==> config.mk <==
export PLATFORM = ihp-sg13g2
export DESIGN_NAME = swap_engine_flat
export DESIGN_NICKNAME = d
export VERILOG_FILES = /design/src/rtl/swap_engine_if.sv /design/src/rtl/swap_engine.sv /design/src/flat_wrapper.sv
export SDC_FILE = /design/constraint.sdc
export NUM_CORES = 1
export LEC_CHECK = 0
export ABC_CLOCK_PERIOD_IN_PS = 1490
export BUFFER_PORTS_ARGS = -buffer_cell sg13g2_buf_4
export CORE_ASPECT_RATIO = 0.75
export CORE_MARGIN = 20
export CORE_UTILIZATION = 55
export DETAILED_ROUTE_END_ITERATION = 8
export GPL_ROUTABILITY_DRIVEN = 0
export PLACE_DENSITY = 0.81
export SLEW_MARGIN = 20
export SYNTH_ARGS = -nofsm -noshare
export SYNTH_HDL_FRONTEND = slang
export SYNTH_SLANG_ARGS = --single-unit
export TNS_END_PERCENT = 20
==> constraint.sdc <==
create_clock -name clk -period 1.49 [get_ports clk]
set_input_delay 0.0745 -clock clk [delete_from_list [all_inputs] [get_ports clk]]
set_output_delay 0.0745 -clock clk [all_outputs]
set_load 0.05 [all_outputs]
==> src/rtl/swap_engine_if.sv <==
// Request and RAM-port bundle for swap_engine.
// Handshake: start is a request that is accepted only while the engine is
// idle (busy=0); once accepted, busy stays high up to and including the
// single done cycle, and start/addr_i/addr_j are ignored until busy drops.
// val_i/val_j hold the pre-swap words from done until the next accepted start.
interface swap_engine_if #(
    parameter int DATA_W = 8,
    parameter int ADDR_W = 8
);
    logic              start;
    logic [ADDR_W-1:0] addr_i;
    logic [ADDR_W-1:0] addr_j;
    logic              busy;
    logic              done;
    logic [DATA_W-1:0] val_i;
    logic [DATA_W-1:0] val_j;
    logic [ADDR_W-1:0] mem_addr;
    logic              mem_wren;
    logic [DATA_W-1:0] mem_wdata;
    logic [DATA_W-1:0] mem_rdata;

    // Controller plus RAM side: issues requests and returns read data.
    modport master (
        output start, addr_i, addr_j, mem_rdata,
        input  busy, done, val_i, val_j, mem_addr, mem_wren, mem_wdata
    );

    // Engine side.
    modport slave (
        input  start, addr_i, addr_j, mem_rdata,
        output busy, done, val_i, val_j, mem_addr, mem_wren, mem_wdata
    );
endinterface

==> src/rtl/swap_engine.sv <==
// Read-read-write-write swap of two words in a single-port synchronous RAM.
// Reads mem[ai] and mem[aj], writes each to the other location, returns the
// old values and pulses done. All RAM port signals are registered.
module swap_engine #(
    parameter int DATA_W    = 8,
    parameter int ADDR_W    = 8,
    parameter int RD_LAT    = 1,
    parameter int SKIP_SAME = 1
) (
    input  logic       clk,
    input  logic       reset_n,
    swap_engine_if.slave bus,
    output logic [2:0] dbg_state_o
);
    localparam int CNT_W = (RD_LAT < 1) ? 1 : $clog2(RD_LAT + 1);

    typedef enum logic [2:0] {
        S_IDLE = 3'd0,
        S_RD_I = 3'd1,
        S_RD_J = 3'd2,
        S_WR_I = 3'd3,
        S_WR_J = 3'd4,
        S_DONE = 3'd5
    } state_t;

    state_t            state_q;
    logic [CNT_W-1:0]  cnt_q;
    logic [ADDR_W-1:0] ai_q;
    logic [ADDR_W-1:0] aj_q;
    logic [ADDR_W-1:0] mem_addr_q;
    logic              mem_wren_q;
    logic [DATA_W-1:0] mem_wdata_q;
    logic [DATA_W-1:0] val_i_q;
    logic [DATA_W-1:0] val_j_q;
    logic              busy_q;
    logic              done_q;
    logic              rd_last;
    logic              same_addr;

    // Each read state holds its address for RD_LAT+1 cycles; the last edge
    // of that window is where read data is valid.
    assign rd_last   = (cnt_q == CNT_W'(RD_LAT));
    assign same_addr = (SKIP_SAME != 0) && (ai_q == aj_q);

    // Sequencer: state, wait counter, latched addresses and all registered outputs.
    always_ff @(posedge clk or negedge reset_n) begin
        if (!reset_n) begin
            state_q     <= S_IDLE;
            cnt_q       <= '0;
            ai_q        <= '0;
            aj_q        <= '0;
            mem_addr_q  <= '0;
            mem_wren_q  <= 1'b0;
            mem_wdata_q <= '0;
            val_i_q     <= '0;
            val_j_q     <= '0;
            busy_q      <= 1'b0;
            done_q      <= 1'b0;
        end else begin
            case (state_q)
                S_IDLE: begin
                    if (bus.start) begin
                        ai_q       <= bus.addr_i;
                        aj_q       <= bus.addr_j;
                        mem_addr_q <= bus.addr_i;
                        cnt_q      <= '0;
                        busy_q     <= 1'b1;
                        state_q    <= S_RD_I;
                    end
                end
                S_RD_I: begin
                    if (rd_last) begin
                        cnt_q   <= '0;
                        val_i_q <= bus.mem_rdata;
                        if (same_addr) begin
                            // Nothing to exchange: both old values are the same word.
                            val_j_q <= bus.mem_rdata;
                            done_q  <= 1'b1;
                            state_q <= S_DONE;
                        end else begin
                            mem_addr_q <= aj_q;
                            state_q    <= S_RD_J;
                        end
                    end else begin
                        cnt_q <= cnt_q + 1'b1;
                    end
                end
                S_RD_J: begin
                    if (rd_last) begin
                        cnt_q       <= '0;
                        val_j_q     <= bus.mem_rdata;
                        mem_addr_q  <= ai_q;
                        mem_wdata_q <= bus.mem_rdata;
                        mem_wren_q  <= 1'b1;
                        state_q     <= S_WR_I;
                    end else begin
                        cnt_q <= cnt_q + 1'b1;
                    end
                end
                S_WR_I: begin
                    mem_addr_q  <= aj_q;
                    mem_wdata_q <= val_i_q;
                    state_q     <= S_WR_J;
                end
                S_WR_J: begin
                    mem_wren_q <= 1'b0;
                    done_q     <= 1'b1;
                    state_q    <= S_DONE;
                end
                S_DONE: begin
                    done_q  <= 1'b0;
                    busy_q  <= 1'b0;
                    state_q <= S_IDLE;
                end
                default: begin
                    mem_wren_q <= 1'b0;
                    done_q     <= 1'b0;
                    busy_q     <= 1'b0;
                    state_q    <= S_IDLE;
                end
            endcase
        end
    end

    assign bus.busy      = busy_q;
    assign bus.done      = done_q;
    assign bus.val_i     = val_i_q;
    assign bus.val_j     = val_j_q;
    assign bus.mem_addr  = mem_addr_q;
    assign bus.mem_wren  = mem_wren_q;
    assign bus.mem_wdata = mem_wdata_q;
    assign dbg_state_o   = state_q;
endmodule

==> src/flat_wrapper.sv <==
// flat-port wrapper written by rule: the top's interface ports become plain ports
module swap_engine_flat 
#(
    parameter int DATA_W    = 8,
    parameter int ADDR_W    = 8,
    parameter int RD_LAT    = 1,
    parameter int SKIP_SAME = 1
)
  (clk, reset_n, dbg_state_o, bus_start, bus_addr_i, bus_addr_j, bus_mem_rdata, bus_busy, bus_done, bus_val_i, bus_val_j, bus_mem_addr, bus_mem_wren, bus_mem_wdata);
  swap_engine_if #(.DATA_W(DATA_W), .ADDR_W(ADDR_W)) bus_i ();
  input  logic clk;
  input  logic reset_n;
  output logic [2:0] dbg_state_o;
  input wire logic [$bits(bus_i.start)-1:0] bus_start;
  input wire logic [$bits(bus_i.addr_i)-1:0] bus_addr_i;
  input wire logic [$bits(bus_i.addr_j)-1:0] bus_addr_j;
  input wire logic [$bits(bus_i.mem_rdata)-1:0] bus_mem_rdata;
  output wire logic [$bits(bus_i.busy)-1:0] bus_busy;
  output wire logic [$bits(bus_i.done)-1:0] bus_done;
  output wire logic [$bits(bus_i.val_i)-1:0] bus_val_i;
  output wire logic [$bits(bus_i.val_j)-1:0] bus_val_j;
  output wire logic [$bits(bus_i.mem_addr)-1:0] bus_mem_addr;
  output wire logic [$bits(bus_i.mem_wren)-1:0] bus_mem_wren;
  output wire logic [$bits(bus_i.mem_wdata)-1:0] bus_mem_wdata;
  assign bus_i.start = bus_start;
  assign bus_i.addr_i = bus_addr_i;
  assign bus_i.addr_j = bus_addr_j;
  assign bus_i.mem_rdata = bus_mem_rdata;
  assign bus_busy = bus_i.busy;
  assign bus_done = bus_i.done;
  assign bus_val_i = bus_i.val_i;
  assign bus_val_j = bus_i.val_j;
  assign bus_mem_addr = bus_i.mem_addr;
  assign bus_mem_wren = bus_i.mem_wren;
  assign bus_mem_wdata = bus_i.mem_wdata;
  swap_engine #(.DATA_W(DATA_W), .ADDR_W(ADDR_W), .RD_LAT(RD_LAT), .SKIP_SAME(SKIP_SAME)) u_core (.clk(clk), .reset_n(reset_n), .bus(bus_i), .dbg_state_o(dbg_state_o));
endmodule
== Word level (Yosys, flattened, before mapping) ==
Index checks and enable logic that the tools add are counted.
Cells by class
  reductions and logical operators: 19
  equal/unequal tests: 11
  bitwise gates (word level): 3
  muxes and demuxes: 25
  $add $sub $neg: 1
Operators by type and width (number)
  $mux W8: 7
  $pmux W8 S2: 2
  $pmux W8 S4: 1
  $pmux W3 S5: 1
  $mux W3: 4
  $reduce_and A2 Y1: 6
  $eq A8 B8 Y1: 1
  $reduce_or A4 Y1: 2
  $eq A3 B2 Y1 const B: 2
  $eq A3 B3 Y1 const B: 2
  $mux W1: 6
  $ne A2 B1 Y1 const B: 3
  $pmux W1 S2: 3
  $reduce_and A3 Y1: 2
  $reduce_bool A2 Y1: 3
  $reduce_and A5 Y1: 1
  $ne A2 B2 Y1 const B: 2
  $reduce_and A4 Y1: 1
  $reduce_bool A4 Y1: 1
  $eq A3 B1 Y1 const B: 1
  $logic_not A3 Y1: 1
  $not A1 Y1: 3
  $pmux W1 S3: 1
  $reduce_or A3 Y1: 1
  other kinds (2): 2
Word-level totals
  bits of input ports: 27
  bits in registers: 55

== Depth between registers and ports, before layout ==
  word-level depth: 4
  mapped depth: 7
  gate-level depth less buffers: 5

== Worst setup path after synthesis ==
Ideal clock, no wire load.
  path type: flip-flop to flip-flop
  start point: register u_core.state_q[0], in the netlist u_core.dbg_state_o[0]
  end point: register u_core.val_j_q[0], in the netlist u_core.bus.val_j[0]
  clock period less this slack: 1.212 ns
  cell stages (with the launch flop): 7
  data arrival time: 1.089 ns
  setup time: 0.123 ns
  setup slack: 0.278 ns
  cell sequence: dfrbpq_1 > buf_8 > nor2b_2 > nand2_1 > o21ai_1 > buf_4 > mux2_1
On the way
  longest elaborated chain between the ends: 3
  elaborated cells between the ends (all ways): 8
Ends and longest elaborated chain
  start: declaration: line swap_engine.sv:26  | state_t state_q;
  start signal: assignment: line swap_engine.sv:48  | state_q <= S_IDLE;
  start signal: assignment: line swap_engine.sv:68  | state_q <= S_RD_I;
  start signal: assignment: line swap_engine.sv:79  | state_q <= S_DONE;
  $eq A3 B1 Y1 or $eq A3 B2 Y1 (tied branches): line swap_engine.sv:60  | case (state_q)
  $ne A2 B1 Y1 (no source line) or $reduce_bool A2 Y1 (tied branches)
  $reduce_and A4 Y1 (no source line)
  end signal: assignment: line swap_engine.sv:77  | val_j_q <= bus.mem_rdata;
  end signal: assignment: line swap_engine.sv:91  | val_j_q <= bus.mem_rdata;
  end: declaration: line swap_engine.sv:34  | logic [DATA_W-1:0] val_j_q;
Parallel ways exist; a longest one is shown, timed or not.
A chain may end at the register's enable or synchronous reset.

== Final worst setup path ==
  start point: register u_core.state_q[0], in the netlist u_core.dbg_state_o[0]
  end point: register u_core.mem_addr_q[6], in the netlist u_core.bus.mem_addr[6]
On the way
  longest elaborated chain between the ends: 3
  elaborated cells between the ends (all ways): 11
Ends and longest elaborated chain
  $eq A3 B1 Y1, or another cell as far along: line swap_engine.sv:60
  $ne A2 B2 Y1 (no source line), or another cell as far along
  $reduce_and A5 Y1 (no source line)
  end signal: assignment: line swap_engine.sv:65  | mem_addr_q <= bus.addr_i;
  end signal: assignment: line swap_engine.sv:81  | mem_addr_q <= aj_q;
  end signal: assignment: line swap_engine.sv:92  | mem_addr_q <= ai_q;
  end: declaration: line swap_engine.sv:30  | logic [ADDR_W-1:0] mem_addr_q;
Parallel ways exist; a longest one is shown, timed or not.

==> summary.md <==
| Metric | Value |
|---|---|
| Status | `finished, final reports clean` |
| Syn Std Cell Area | `4750 um^2` |
| Synth Warn # | `1` |
| Crit path capture type | `register` |
| Commonest cells in the netlist | `55 x dfrbpq_1, 41 x mux2_1, 34 x a22oi_1` |
| Flops & latches, synth | `55` |
| # rows | `20` |
| Mapped Cells | `222` |
| CP peak stage delay | `310 ps` |
| Area growth, synth to finish | `23.4%` |
| Total gr overflow | `0` |
| Syn Area/Cell | `21.4 um^2` |
| CTS Hold Bufs | `0` |
| Drt via density | `about 6.7` |
| Minimum clock period after layout | `1360 ps` |
| Worst R2R Start | `u_core.dbg_state_o[0]` |
| Family with the most delay on the worst path | `buffers and inverters` |
| Clock Latency Late Sink | `240 ps` |
| DRT Pass-1 Iters | `4` |
| Fill count | `around 360` |
| Metal4 wire len | `between 100 and 150 um` |
| Final setup viols | `0` |
| Io pins | `65` |
| Period utilization | `a little over 90%` |
| Setup_tns | `0 ps` |
| Syn Nets | `between 200 and 250` |
| WL/cell | `31.4 um` |
| Initial antenna violation count | `0` |
| Pin count of the biggest net entering global routing | `9` |
| Port Buffers | `64` |
| CP bufs+invs | `2` |
| CP cell instances | `buf_1, inv_2, nor2_1, a22oi_1, o21ai_1, mux2_1` |
| Routed Antenna Nets | `0` |
| Worst EP required | `roughly 1600 ps` |
| Count of maximum capacitance violations | `0` |
| Slew @ Worst Pin | `356 ps` |
| CP max stage cell | `nor2_1` |
| Max VDD drop | `0.0223 V` |
| Vias in the first global route | `approximately 2200` |
| DP Wirelength | `7.71 mm` |
| Routed WL | `9.74 mm` |
| Initial drt markers | `113` |
| Final Net Count | `338` |
| DP Cell Count | `299` |
| CP Class | `reg -> reg` |
| Final Total Pwr | `slightly above 7 mW` |
| Worst Setup SP | `u_core.dbg_state_o[0]` |
| Core area | `8090 um^2` |
| Cell taking the most area after synthesis | `dfrbpq_1` |
| Seq/Total Area, Yosys | `56.7%` |
| Hold path startpoint | `bus_addr_j[7]` |
| TritonCTS clock tree | `built` |
| Critical Path AT | `approximately 1500 ps` |
| Final clock skew | `12.2 ps` |
| CTS Root Cell | `buf_4` |
| Chip height | `121 um` |
| Metal3 wire len | `4.63 mm` |
| Top routing layer used | `Metal5` |
| Top-area cell type share of the netlist area | `56.7%` |
| Wire length on Metal2 | `approximately 5.0 mm` |
| Fmax | `736 MHz` |
| First-pass GRT wire length | `roughly 15 mm` |
| RSZ-0062 raised after global routing | `no` |
| Maximum clock path buffer count | `2` |
| Post-route non-filler standard cell count | `310` |
| # resized after CTS | `0` |
| Tot GR Track Use | `7.70%` |
| Worst Path Max Fanout | `8` |
| LEAKAGE | `183 nW` |
| Largest cells by area after synthesis | `dfrbpq_1 57%, mux2_1 16%, a22oi_1 7.8%` |
| Power Density | `approximately 1200 nW/um^2` |
| Max Transition Viols Final | `0` |
| Worst relative slew slack | `between 80% and 90%` |
| Die area | `approximately 18000 um^2` |
| Antenna diode count | `0` |
| H-tree Lvls | `3` |
| Count leader, synth | `dfrbpq_1` |
| Pins over their fanout limit | `0` |
| Unique masters post-synth | `26` |
| TritonCTS Buffers | `9` |
| CP Launch Type | `register` |
| Drt drc | `0` |
| N_taps | `0` |
| Main synth FF type | `dfrbpq_1` |
| Worst Hold Class | `in -> reg` |
| Initial cell density of the core | `approximately 59%` |
| Hold Violations, Final | `0` |
| Reg clk slew, reported paths | `60 ps` |
| Share of layout cells above drive strength 1 | `around 28%` |
| Die Width | `~150 um` |
| Via count | `2077` |
| Clock Sinks | `55` |
## cells by family after synthesis
family / synth area share (%)
DFF: 56.7
and+or+nand+nor: 5.99
muxes: 16.1
AOI/OAI and AO/OA: 14.5
buffers and inverters: 4.28
xor gates and xnor gates: 2.44
## area by class of cell
cell class              count  area [um^2]  area share [%]
clock buffers               9          131            2.23
clock inverters             1         5.44          0.0928
inverters                   4         23.6           0.402
multi-input cells         150         1860            31.6
flip-flops and latches     55         2690            45.9
repair buffers             91         1160            19.7
## report_power, final
part           total [mW]  switching, mW  internal [mW]
logic                3.14           1.76           1.37
registers            3.37          0.375           3.00
clock network       0.523          0.298          0.225
## layout by cell type (no fill, tap or decap), types with 3 or more instances in the layout
cell type	n
a22oi_1	34
buf_4	74
dfrbpq_1	55
a21oi_1	8
nor2_2	5
inv_1	4
nor2b_1	3
mux2_1	41
xnor2_1	8
nand2_1	7
nor2_1	6
o21ai_1	23
buf_2	4
buf_1	21
## registers in the layout (all words and copies together), names as in the netlist, 3 cells and up
name,count
u_core.ai_q,8
u_core.bus.val_j,8
u_core.bus.val_i,8
u_core.aj_q,8
u_core.bus.mem_wdata,8
u_core.bus.mem_addr,8
u_core.dbg_state_o,3
## worst paths after layout
kind / end / slack [ps] / depth (start not counted)
worst min-delay path: u_core.aj_q[7] / 20 / 2
worst max register to register: u_core.bus.mem_addr[6] / 130 / 6
worst max-delay path: u_core.bus.mem_addr[6] / 130 / 6
max in group asynchronous: u_core.bus.val_i[4] / 990 / 3
worst min register to register: u_core.bus.mem_wren / 320 / 2
min in group asynchronous: u_core.bus.mem_addr[2] / 30 / 1
## through the flow
step	setup slack, ps	instance area, um^2	hold slack [ps]	utilization, %
2_1_floorplan	278	4750	172	-
4_1_cts	62.3	5840	13.8	72.2
6_report	131	5870	20.6	72.5
3_5_place_dp	76.7	5710	269	70.5
5_1_grt	26.2	5870	4.00	72.5
3_3_place_gp	182	5710	269	70.5
## layer usage
layer | up-vias | global-route usage, %
Metal5 | - | 0
Metal4 | 2 | 0
Metal3 | 39 | 12.8
Metal2 | 997 | 18.8
Metal1 | 1039 | -
## repair_timing
item | CTS | global route
endpoints found under the setup margin | 0 | 8
endpoints found under the hold margin | 0 | 0
setup buffers | 0 | 1
Note: power is estimated with default switching activity, not from simulation.
